File: src/rtl/rsa_pkg.sv
// Shared definitions for the RSA byte-stream framer.
//   RSA_W / RSA_NB : operand width in bits and bytes per block
//   framer_state_t : framer FSM state encoding with S_* constants
package rsa_pkg;

    localparam int unsigned RSA_W  = 256;
    localparam int unsigned RSA_NB = RSA_W / 8;

    typedef logic [2:0] framer_state_t;

    localparam framer_state_t S_FILL      = 3'd0;
    localparam framer_state_t S_CHECK     = 3'd1;
    localparam framer_state_t S_LAUNCH    = 3'd2;
    localparam framer_state_t S_WAIT_BUSY = 3'd3;
    localparam framer_state_t S_WAIT_DONE = 3'd4;
    localparam framer_state_t S_DRAIN     = 3'd5;

endpackage

File: src/rtl/rsa_byte_framer.sv
// Byte-stream front/back end for the W-bit modular exponentiator.
// Gathers NB plaintext bytes (MSB first) into one block, rejects blocks >= key_n,
// launches the exponentiator with the public key, captures its result and streams
// NB ciphertext bytes back out (MSB first).
//
// Ports:
//   clk, rst                    clock, asynchronous active-high reset
//   in_data_i/in_valid_i        plaintext byte stream
//   in_ready_o                  byte accepted this cycle (registered)
//   out_data_o/out_valid_o      ciphertext byte stream (out_valid registered)
//   out_ready_i                 downstream accepts out_data_o
//   key_n_i, key_e_i            modulus and public exponent, static while busy
//   me_start_o                  one-cycle start pulse to the exponentiator
//   me_base_o/me_exp_o/me_n_o   exponentiator operands
//   me_result_i, me_ready_i     exponentiator result, idle/done flag
//   err_range_o                 one-cycle pulse when a block is rejected
//   busy_o                      high outside S_FILL
//   blk_count_o                 completed blocks, wrapping
module rsa_byte_framer
    import rsa_pkg::*;
#(
    parameter int unsigned W  = RSA_W,
    parameter int unsigned NB = W / 8
) (
    input  logic         clk,
    input  logic         rst,
    input  logic [7:0]   in_data_i,
    input  logic         in_valid_i,
    output logic         in_ready_o,
    output logic [7:0]   out_data_o,
    output logic         out_valid_o,
    input  logic         out_ready_i,
    input  logic [W-1:0] key_n_i,
    input  logic [W-1:0] key_e_i,
    output logic         me_start_o,
    output logic [W-1:0] me_base_o,
    output logic [W-1:0] me_exp_o,
    output logic [W-1:0] me_n_o,
    input  logic [W-1:0] me_result_i,
    input  logic         me_ready_i,
    output logic         err_range_o,
    output logic         busy_o,
    output logic [15:0]  blk_count_o
);

    localparam int unsigned CntW = (NB > 1) ? $clog2(NB) : 1;
    localparam logic [CntW-1:0] CntLast = CntW'(NB - 1);

    framer_state_t   state_q, state_d;
    logic [CntW-1:0] cnt_q, cnt_d;
    logic [W-1:0]    in_shift_q, in_shift_d;
    logic [W-1:0]    out_shift_q, out_shift_d;
    logic [W-1:0]    base_q, base_d;
    logic [W-1:0]    exp_q, exp_d;
    logic [W-1:0]    n_q, n_d;
    logic            in_ready_q, in_ready_d;
    logic            out_valid_q, out_valid_d;
    logic            start_q, start_d;
    logic            err_q, err_d;
    logic [15:0]     blk_count_q, blk_count_d;

    always_comb begin
        state_d     = state_q;
        cnt_d       = cnt_q;
        in_shift_d  = in_shift_q;
        out_shift_d = out_shift_q;
        base_d      = base_q;
        exp_d       = exp_q;
        n_d         = n_q;
        in_ready_d  = in_ready_q;
        out_valid_d = out_valid_q;
        start_d     = 1'b0;  // start is only ever raised for the launch cycle
        err_d       = 1'b0;
        blk_count_d = blk_count_q;

        case (state_q)
            S_FILL: begin
                in_ready_d = 1'b1;
                if (in_valid_i && in_ready_q) begin
                    in_shift_d = {in_shift_q[W-9:0], in_data_i};
                    if (cnt_q == CntLast) begin
                        // Drop ready on the accepting edge so byte NB+1 is never taken.
                        cnt_d      = '0;
                        in_ready_d = 1'b0;
                        state_d    = S_CHECK;
                    end else begin
                        cnt_d = cnt_q + 1'b1;
                    end
                end
            end
            S_CHECK: begin
                if (in_shift_q >= key_n_i) begin
                    err_d      = 1'b1;
                    in_shift_d = '0;
                    in_ready_d = 1'b1;
                    state_d    = S_FILL;
                end else begin
                    state_d = S_LAUNCH;
                end
            end
            S_LAUNCH: begin
                if (me_ready_i) begin
                    base_d  = in_shift_q;
                    exp_d   = key_e_i;
                    n_d     = key_n_i;
                    start_d = 1'b1;
                    state_d = S_WAIT_BUSY;
                end
            end
            S_WAIT_BUSY: begin
                // me_ready is still idle-high while the start pulse is in flight.
                if (!me_ready_i) begin
                    state_d = S_WAIT_DONE;
                end
            end
            S_WAIT_DONE: begin
                if (me_ready_i) begin
                    out_shift_d = me_result_i;
                    out_valid_d = 1'b1;
                    state_d     = S_DRAIN;
                end
            end
            S_DRAIN: begin
                if (out_valid_q && out_ready_i) begin
                    out_shift_d = {out_shift_q[W-9:0], 8'h00};
                    if (cnt_q == CntLast) begin
                        cnt_d       = '0;
                        out_valid_d = 1'b0;
                        blk_count_d = blk_count_q + 16'd1;
                        in_ready_d  = 1'b1;
                        state_d     = S_FILL;
                    end else begin
                        cnt_d = cnt_q + 1'b1;
                    end
                end
            end
            default: begin
                state_d = S_FILL;
            end
        endcase
    end

    always_ff @(posedge clk or posedge rst) begin
        if (rst) begin
            state_q     <= S_FILL;
            cnt_q       <= '0;
            in_shift_q  <= '0;
            out_shift_q <= '0;
            base_q      <= '0;
            exp_q       <= '0;
            n_q         <= '0;
            in_ready_q  <= 1'b0;
            out_valid_q <= 1'b0;
            start_q     <= 1'b0;
            err_q       <= 1'b0;
            blk_count_q <= '0;
        end else begin
            state_q     <= state_d;
            cnt_q       <= cnt_d;
            in_shift_q  <= in_shift_d;
            out_shift_q <= out_shift_d;
            base_q      <= base_d;
            exp_q       <= exp_d;
            n_q         <= n_d;
            in_ready_q  <= in_ready_d;
            out_valid_q <= out_valid_d;
            start_q     <= start_d;
            err_q       <= err_d;
            blk_count_q <= blk_count_d;
        end
    end

    assign in_ready_o  = in_ready_q;
    assign out_data_o  = out_shift_q[W-1 -: 8];
    assign out_valid_o = out_valid_q;
    assign me_start_o  = start_q;
    assign me_base_o   = base_q;
    assign me_exp_o    = exp_q;
    assign me_n_o      = n_q;
    assign err_range_o = err_q;
    assign busy_o      = (state_q != S_FILL);
    assign blk_count_o = blk_count_q;

endmodule

File: config.mk
export PLATFORM = asap7
export DESIGN_NAME = rsa_byte_framer
export DESIGN_NICKNAME = d
export VERILOG_FILES = /design/src/rtl/rsa_pkg.sv /design/src/rtl/rsa_byte_framer.sv
export SDC_FILE = /design/constraint.sdc
export NUM_CORES = 2
export LEC_CHECK = 0
export ABC_AREA = 1
export BUFFER_PORTS_ARGS = -buffer_cell BUFx2_ASAP7_75t_R
export CORE_AREA = 1 1 53.3 53.5
export CORNER = WC
export CTS_BUF_LIST = BUFx8_ASAP7_75t_R
export CTS_CLUSTER_DIAMETER = 20
export DETAILED_ROUTE_END_ITERATION = 12
export DIE_AREA = 0 0 54.3 54.5
export GPL_TIMING_DRIVEN = 0
export PLACE_DENSITY = 0.55
export SLEW_MARGIN = 40
export SYNTH_ARGS = -nofsm -noshare
export SYNTH_HDL_FRONTEND = slang
export SYNTH_SLANG_ARGS = --single-unit
File: constraint.sdc
# times in ps, capacitances in fF
create_clock -name clk -period 10460 [get_ports clk]
set_clock_uncertainty 15 [all_clocks]
set_input_delay 523 -clock clk [delete_from_list [all_inputs] [get_ports clk]]
set_output_delay 523 -clock clk [all_outputs]
set_load 1 [all_outputs]
File: asap7_excerpts/config.mk
# From asap7/config.mk (excerpt)
# A value set with ?= is a default, which the design's own settings replace.
export DONT_USE_CELLS          = *x1p*_ASAP7* *xp*_ASAP7*
export DONT_USE_CELLS          += SDF* ICG*
export IO_PLACER_H             ?= M4
export IO_PLACER_V             ?= M5
export PLACE_DENSITY ?= 0.60
export MIN_ROUTING_LAYER       ?= M2
export MIN_CLK_ROUTING_LAYER   ?= M4
export MAX_ROUTING_LAYER       ?= M7
File: asap7_excerpts/tech.lef
# From asap7/lef/asap7_tech_1x_201209.lef (excerpt)
LAYER M2
  TYPE ROUTING ;
  DIRECTION HORIZONTAL ;
  WIDTH 0.018 ;
  PITCH 0.045 0.036 ;
END M2
LAYER M3
  TYPE ROUTING ;
  DIRECTION VERTICAL ;
  PITCH 0.036 ;
  WIDTH 0.018 ;
END M3
LAYER M4
  TYPE ROUTING ;
  DIRECTION HORIZONTAL ;
  PITCH 0.048 ;
  WIDTH 0.024 ;
END M4
LAYER M5
  TYPE ROUTING ;
  DIRECTION VERTICAL ;
  PITCH 0.048 ;
  WIDTH 0.024 ;
END M5
LAYER M6
  TYPE ROUTING ;
  DIRECTION HORIZONTAL ;
  PITCH 0.064 ;
  WIDTH 0.032 ;
END M6
LAYER M7
  TYPE ROUTING ;
  DIRECTION VERTICAL ;
  PITCH 0.064 ;
  WIDTH 0.032 ;
  TYPE ROUTING ;
  DIRECTION VERTICAL ;
END M7
# From asap7/lef/asap7sc7p5t_28_R_1x_220121a.lef (excerpt)
SITE asap7sc7p5t
  CLASS CORE ;
  SIZE 0.054 BY 0.270 ;
END asap7sc7p5t
File: asap7_excerpts/setRC.tcl
# From asap7/setRC.tcl (excerpt)
# kohm/um and fF/um, for estimates until the routed wires are extracted.
set_layer_rc -layer M2 -resistance 4.62311E-02 -capacitance 1.84542E-01
set_layer_rc -layer M3 -resistance 3.63251E-02 -capacitance 1.53955E-01
set_layer_rc -layer M4 -resistance 2.03083E-02 -capacitance 1.89434E-01
set_layer_rc -layer M5 -resistance 1.93005E-02 -capacitance 1.71593E-01
set_layer_rc -layer M6 -resistance 1.18619E-02 -capacitance 1.76146E-01
set_layer_rc -layer M7 -resistance 1.25311E-02 -capacitance 1.47030E-01
set_wire_rc -signal -resistance 3.23151E-02 -capacitance 1.73323E-01
set_wire_rc -clock -resistance 5.13971E-02 -capacitance 1.44549E-01
File: asap7_excerpts/cells.lib
/* Parts of the Liberty data used for synthesis and timing (excerpt, values as in the source).
   Cells: for some kinds of gate, the type with the most instances after synthesis. Some cells of
   the worst setup path after synthesis are included. Some of that path's arcs have their delay
   table, with only the index points near the path's slews and loads. Further tables are examples,
   with their first few index points only. Units and nominal conditions, the same in each file, are
   given once. Other cells, attributes and tables are omitted. */
/* asap7/lib/NLDM/asap7sc7p5t_AO_RVT_SS_nldm_211120.lib.gz */
library (asap7sc7p5t_AO_RVT_SS_nldm_211120) {
  delay_model : table_lookup;
  capacitive_load_unit (1,ff);
  leakage_power_unit : "1pW";
  time_unit : "1ps";
  voltage_unit : "1V";
  nom_temperature : 100;
  nom_voltage : 0.63;
  operating_conditions (PVT_0P63V_100C) {
    process : 1;
    temperature : 100;
    voltage : 0.63;
  }
  cell (AO21x1_ASAP7_75t_R) {
    area : 0.08748;
    leakage_power () {
      value : 1595.57;
    }
    pin (Y) {
      direction : output;
      function : "(A1 * A2) + (B)";
      max_capacitance : 46.08;
    }
    pin (A1) {
      direction : input;
      capacitance : 0.514506;
    }
    pin (A2) {
      direction : input;
      capacitance : 0.528252;
    }
    pin (B) {
      direction : input;
      capacitance : 0.529141;
    }
  }
}
/* asap7/lib/NLDM/asap7sc7p5t_INVBUF_RVT_SS_nldm_220122.lib.gz */
library (asap7sc7p5t_INVBUF_RVT_SS_nldm_211120) {
  lu_table_template (delay_template_7x7_x1) {
    variable_1 : input_net_transition;
    variable_2 : total_output_net_capacitance;
  }
  cell (INVx1_ASAP7_75t_R) {
    area : 0.04374;
    leakage_power () {
      value : 707.158;
    }
    pin (Y) {
      direction : output;
      function : "!A";
      max_capacitance : 46.08;
    }
    pin (A) {
      direction : input;
      capacitance : 0.578766;
    }
  }
  cell (INVx2_ASAP7_75t_R) {
    area : 0.05832;
    pin (Y) {
      direction : output;
      function : "!A";
      max_capacitance : 92.16;
      timing () {
        related_pin : "A";
        timing_sense : negative_unate;
        timing_type : combinational;
        cell_rise (delay_template_7x7_x1) {
          index_1 ("10, 20, 40, 80");
          index_2 ("1.44, 2.88");
          values ( \
            "10.9434, 15.7006", \
            "14.43, 19.3887", \
            "19.1038, 26.0429", \
            "25.2373, 34.8508" \
          );
        }
      }
    }
    pin (A) {
      direction : input;
      capacitance : 1.10936;
    }
  }
}
/* asap7/lib/NLDM/asap7sc7p5t_OA_RVT_SS_nldm_211120.lib.gz */
library (asap7sc7p5t_OA_RVT_SS_nldm_211120) {
  lu_table_template (delay_template_7x7_x1) {
    variable_1 : input_net_transition;
    variable_2 : total_output_net_capacitance;
  }
  cell (OAI21x1_ASAP7_75t_R) {
    area : 0.11664;
    pin (Y) {
      direction : output;
      function : "(!A1 * !A2) + (!B)";
      max_capacitance : 46.08;
      timing () {
        related_pin : "A2";
        timing_sense : negative_unate;
        timing_type : combinational;
        cell_rise (delay_template_7x7_x1) {
          index_1 ("5, 10, 20");
          index_2 ("0.72, 1.44");
          values ( \
            "15.0176, 19.6374", \
            "16.3733, 20.9956", \
            "18.913, 23.5581" \
          );
        }
      }
    }
    pin (A1) {
      direction : input;
      capacitance : 1.02824;
    }
    pin (A2) {
      direction : input;
      capacitance : 0.874367;
    }
    pin (B) {
      direction : input;
      capacitance : 1.16756;
    }
  }
}
/* asap7/lib/NLDM/asap7sc7p5t_SEQ_RVT_SS_nldm_220123.lib */
library (asap7sc7p5t_SEQ_RVT_SS_nldm_220123) {
  power_lut_template (passive_power_template_7x1) {
    variable_1 : input_transition_time;
  }
  cell (DFFASRHQNx1_ASAP7_75t_R) {
    area : 0.37908;
    leakage_power () {
      value : 4004.39;
    }
    pin (QN) {
      direction : output;
      function : "IQN";
      max_capacitance : 46.08;
    }
    pin (CLK) {
      direction : input;
      capacitance : 0.433982;
      internal_power () {
        when : "(!D * !RESETN * !SETN * !QN)";
        rise_power (passive_power_template_7x1) {
          index_1 ("5, 10");
          values ( \
            "0.212268, 0.210696" \
          );
        }
      }
    }
    pin (D) {
      direction : input;
      capacitance : 0.527811;
    }
    pin (RESETN) {
      direction : input;
      capacitance : 0.704025;
    }
    pin (SETN) {
      direction : input;
      capacitance : 1.02641;
    }
    ff (IQN,IQNN) {
      clear : "!SETN";
      clocked_on : "CLK";
      next_state : "!D";
      preset : "!RESETN";
    }
  }
}
/* asap7/lib/NLDM/asap7sc7p5t_SIMPLE_RVT_SS_nldm_211120.lib.gz */
library (asap7sc7p5t_SIMPLE_RVT_SS_nldm_211120) {
  lu_table_template (delay_template_7x7_x1) {
    variable_1 : input_net_transition;
    variable_2 : total_output_net_capacitance;
  }
  cell (NAND2x2_ASAP7_75t_R) {
    area : 0.1458;
    pin (Y) {
      direction : output;
      function : "(!A) + (!B)";
      max_capacitance : 92.16;
      timing () {
        related_pin : "B";
        timing_sense : negative_unate;
        timing_type : combinational;
        cell_rise (delay_template_7x7_x1) {
          index_1 ("20, 40");
          index_2 ("1.44, 2.88, 5.76");
          values ( \
            "17.7064, 22.496, 32.0957", \
            "23.2688, 29.5775, 39.4848" \
          );
        }
      }
    }
    pin (A) {
      direction : input;
      capacitance : 1.79122;
    }
    pin (B) {
      direction : input;
      capacitance : 1.91095;
    }
  }
  cell (NOR2x2_ASAP7_75t_R) {
    area : 0.1458;
    pin (Y) {
      direction : output;
      function : "(!A * !B)";
      max_capacitance : 92.16;
      timing () {
        related_pin : "B";
        timing_sense : negative_unate;
        timing_type : combinational;
        cell_fall (delay_template_7x7_x1) {
          index_1 ("20, 40, 80");
          index_2 ("1.44, 2.88, 5.76");
          values ( \
            "15.6109, 19.4243, 26.5561", \
            "20.764, 25.9905, 34.0992", \
            "28.0662, 35.3628, 46.5631" \
          );
        }
      }
    }
    pin (A) {
      direction : input;
      capacitance : 1.81013;
    }
    pin (B) {
      direction : input;
      capacitance : 1.92722;
    }
  }
}
### Cells and area after synthesis, for the excerpt's cell types

Cells by type:

| cell | number | total area (um^2) |
|---|---|---|
| DFFASRHQNx1 | 1,308 | 495.837 |
| AO21x1 | 1,018 | 89.055 |
| INVx1 | 1,016 | 44.440 |
| OAI21x1 | 480 | 55.987 |
| NAND2x2 | 16 | 2.333 |
| INVx2 | 9 | 0.525 |
| NOR2x2 | 6 | 0.875 |
| other types (27) | 3,391 | 321.474 |
| all cells | 7,244 | 1,010.525 |

### Cell delays on the worst setup path before layout

OpenSTA, ideal clock, no wires.

| start of the path | value |
|---|---|
| kind | in2reg |
| arrival at the input port | 523.0 ps |

Arc by arc:

| cell | arc | edge in and out | slew at the input (ps) | load capacitance (fF) | arc delay (ps) | arrival at the output (ps) |
|---|---|---|---|---|---|---|
| XNOR2x2 | B -> Y | fall -> rise | 0.0 | 2.34 | 44.6 | 567.6 |
| NOR2x2 | A -> Y | rise -> fall | 25.7 | 2.76 | 22.8 | 590.4 |
| NAND2x2 | A -> Y | fall -> rise | 24.1 | 2.14 | 23.9 | 614.3 |
| INVx2 | A -> Y | rise -> fall | 27.8 | 2.94 | 19.3 | 633.6 |
| NAND2x2 | B -> Y | fall -> rise | 20.6 | 2.52 | 21.5 | 655.1 |
| NOR2x1 | A -> Y | rise -> fall | 31.0 | 1.91 | 27.5 | 682.6 |
| NAND2x2 | B -> Y | fall -> rise | 30.1 | 4.77 | 32.5 | 715.1 |
| NOR2x2 | B -> Y | rise -> fall | 46.4 | 1.91 | 23.7 | 738.8 |
| NAND2x2 | B -> Y | fall -> rise | 22.6 | 2.96 | 23.7 | 762.5 |
| NOR2x2 | B -> Y | rise -> fall | 32.5 | 2.14 | 21.1 | 783.6 |
| INVx2 | A -> Y | fall -> rise | 24.3 | 1.03 | 13.9 | 797.5 |
| OAI21x1 | A1 -> Y | rise -> fall | 14.7 | 1.38 | 16.3 | 813.7 |
| AO21x1 | A1 -> Y | fall -> fall | 24.6 | 1.12 | 37.9 | 851.6 |
| BUFx6f | A -> Y | fall -> fall | 19.2 | 7.11 | 33.2 | 884.8 |
| BUFx12f | A -> Y | fall -> fall | 19.2 | 21.75 | 37.4 | 922.3 |
| BUFx12f | A -> Y | fall -> fall | 27.0 | 8.72 | 33.2 | 955.5 |
| OAI21x1 | A2 -> Y | fall -> rise | 15.7 | 0.53 | 16.6 | 972.1 |

| at the end point | value |
|---|---|
| arrival | 972.1 ps |
| data required time | 10,404.8 ps |
| path slack | 9,432.7 ps |

==> summary.md <==
| Metric | Value |
|---|---|
| Outcome | finished clean |
| Hpwl dp | 29,800 um |
| # rows | 194 |
| CP Launch Type | flip-flop |
| Setup TNS Final | 0 ps |
| Largest net degree at the start of global routing | 25 |
| RSZ-0062 raised after global routing | false |
| Grt total ovfl | 0 |
| Netlist cell types | 34 |
| DIE WIDTH | 54.3 um |
| Initial core utilization | 36.9% |
| M3 routed wirelength | 16,000 um |
| Post-CTS sizing | 0 |
| Max Cap Violations | 0 |
| Hold Crit Start | in_shift_q[32]$_DFFE_PP0P_ |
| Worst R2R End | in_shift_q[98]$_DFFE_PP0P_ |
| Global-route wire length before repair | between 40,000 and 50,000 um |
| Max IR drop VDD | 149 uV |
| Max-slew headroom | 49.3% |
| Mapped Area | a little over 1000 sq um |
| Clk buf depth | 4 |
| DRT iter0 DRCs | 1,634 |
| Compound-Gate Fraction of Synth Area | 18.6% |
| Worst Tran Pin Value | 162 ps |
| Via/cell ratio | 7.28 |
| Hold Fails Final Rpt | 0 |
| Post-synthesis adder-cell area fraction | 0% |
| Setup Viol. Count Final | 0 |
| Yosys reg bits | 1,308 |
| Arrival time worst endpoint | about 670 ps |
| PwrDens | 520 nW/um^2 |
| Clock transition at path regs | between 20 and 25 ps |
| XOR/XNOR Fraction of Synth Area | between 3 and 4% |
| Worst Reg-to-Reg Cells | 15 |
| Final critical-path setup slack | around 9300 ps |
| Top sig layer | M7 |
| H-tree depth | 4 |
| RD Place Congestion | 0.644 |
| Pre-CTS setup slack | 9256 ps |
| Leak | 12,900 nW |
| CTS buffer count | 176 |
| Slew Limit Fails | 0 |
| M2 wire length | 12,400 um |
| Worst r2r src | in_shift_q[190]$_DFFE_PP0P_ |
| PortBufs | 1,577 |
| CP Data Required Time | 9922 ps |
| Worst-path maximum fanout | 10 |
| Vias | 80,700 |
| Routed wl M4 | 5520 um |
| Prevailing post-synth register cell | DFFASRHQNx1 |
| Largest family of logic cells by synthesized area | simple AND/OR/NAND/NOR gates |
| Hold-fix buffers, CTS | 0 |
| Hold endpoint | in_shift_q[32]$_DFFE_PP0P_ |
| Worst hold path class | flip-flop to flip-flop |
| Routed wire per std cell | about 3.3 um |
| Placeable core area | about 2700 sq um |
| Critical Path Sink Type | primary output |
| Clock latency on the worst-skew pair | around 180 ps |
| Peak Freq | 827 MHz |
| Fraction of the mapped netlist area in simple logic gates | between 10% and 20% |
| Area Growth Syn to Fin | 24.7% |
| Final ANT Viol Nets | 0 |
| Synthesis Warnings | 1 |
| Final wirelength | about 36,000 um |
| Chip height | approximately 55 um |
| DRT Pass-1 Iters | 5 |
| Register-to-register setup slack | 9704 ps |
| Postcts setup bufs | 0 |
| Vias in the first global route | 69,900 |
| # clock sinks | approximately 1,300 |
| Nets | roughly 11,000 |
| IO Count | 1,578 |
| # diodes | 0 |
| Tot GR Track Use | between 10 and 15% |
| Final worst path period need | roughly 1200 ps |
| Register area share after synthesis | 49.1% |
| Worst hold stages | 1 |
| Mean Syn Cell Area | 0.139 sq um |
| Critical path type | flip-flop to primary output |
| Root buffer cell | BUFx8 |
| Cells after synthesis | just over 7,000 |
| DIE AREA | roughly 3000 sq um |
| Async S/R FF share, synth | 100% |
| DRC viols | 0 |
| Layout cell share with drive strength beyond 1 | 28.7% |
| Fin crit share | 11.6% |
| TritonCTS clock tree | done |
==> cells by family after synthesis <==
group                  after synthesis
AO/OA/AOI/OAI                     1886
XOR/XNOR                           231
buffers and inverters             1567
flip-flops                        1308
other                                1
AND/OR/NAND/NOR                   2251
==> per-layer routing <==
metal / up-vias / GRT usage [%]
M6: 4 / 0.0227
M2: 45400 / 30.7
M7: - / 0
M5: 24 / 5.21
M4: 1253 / 8.13
M3: 6018 / 26.5
M1: 28000 / -
==> power by group <==
group,leakage [nW],total [mW],switching (mW),internal [mW]
Sequential,2890,0.231,0.0336,0.194
Clock,772,0.102,0.0442,0.0570
Combinational,9250,0.323,0.171,0.142
==> state kept, by name, indices dropped and copies added, names as in the netlist <==
| name | flops |
|---|---|
| me_n_o | 256 |
| out_valid_o | 1 |
| cnt_q | 5 |
| out_shift_q | 256 |
| me_exp_o | 256 |
| state_q | 3 |
| err_range_o | 1 |
| blk_count_o | 16 |
| me_base_o | 256 |
| in_shift_q | 256 |
| me_start_o | 1 |
| in_ready_o | 1 |
==> worst max-delay path, cell delays in order (launching register included) <==
cell and delay [ps]:
DFFASRHQNx1 85, BUFx2 48, AND3x1 39, INVx1 65, BUFx2 103, BUFx2 78, BUFx2 48
==> cell type report <==
type                       count  area, sq um
fill                       14700         1480
sequential                  1308          496
multi-input combinational   4368          424
timing repair buffer        1646          133
tie                         1308         57.2
buffer                       541         45.3
inverter                    1026         45.1
clock buffer                 221         38.7
tap                          584         17.0
clock inverter                83         4.17
==> through the flow <==
step | cells | total power [mW] | hold slack (ps) | area [sq um] | utilization [%]
after floorplan | 8551 | 0.464 | 71.9 | 1070 | -
after global placement | 10700 | 0.564 | 77.4 | 1200 | 43.8
after detailed placement | 10800 | 0.556 | 77.4 | 1220 | 44.5
after CTS | 11100 | 0.658 | 77.5 | 1260 | 46.0
after global routing | 11100 | 0.680 | 78.9 | 1260 | 46.0
final | 11100 | 0.655 | 77.3 | 1260 | 46.0
==> cells in the mapped netlist (102+ instances only) <==
master / instances / area share [%]
AND3x1: 586 / 5.1
AO21x1: 1018 / 8.8
XOR2x2: 160 / 2.5
DFFASRHQNx1: 1308 / 49
AOI21x1: 102 / 1.2
BUFx2: 487 / 3.5
INVx1: 1016 / 4.4
NAND2x1: 540 / 4.7
NOR2x1: 795 / 6.9
OR3x1: 213 / 1.8
OA21x2: 256 / 2.6
OAI21x1: 480 / 5.5
==> cell usage in the layout (no fill, tap or decap), types with 18 or more instances in the layout <==
master / synthesis / routed
AOI21x1: 102 / 102
BUFx3: 20 / 20
TIEHIx1: 1 / 1308
OA21x2: 256 / 256
XNOR2x2: 71 / 71
AO21x1: 1018 / 1018
BUFx2: 487 / 2064
XOR2x2: 160 / 160
NOR2x1: 795 / 795
INVx2: 9 / 18
OR3x1: 213 / 213
BUFx8: 0 / 221
OAI21x1: 480 / 480
INVx1: 1016 / 1079
BUFx12f: 27 / 77
AND3x1: 586 / 586
OR2x2: 20 / 20
NAND2x1: 540 / 540
DFFASRHQNx1: 1308 / 1308
AND2x2: 47 / 47
==> worst max path at each step <==
stage | cells past startpoint | from | slack, ps | endpoint
finish | 6 | state_q[0]$_DFFE_PP0P_ | 9251 | busy_o
CTS | 6 | state_q[0]$_DFFE_PP0P_ | 9219 | busy_o
global placement | 2 | rst | 1084 | me_n_o[80]$_DFFE_PP0P_
global route | 6 | state_q[0]$_DFFE_PP0P_ | 9204 | busy_o
detailed placement | 16 | key_n_i[191] | 9256 | in_shift_q[98]$_DFFE_PP0P_
floorplan | 1 | rst | 3450 | blk_count_o[0]$_DFFE_PP0P_
Note: power is estimated with default switching activity, not from simulation.
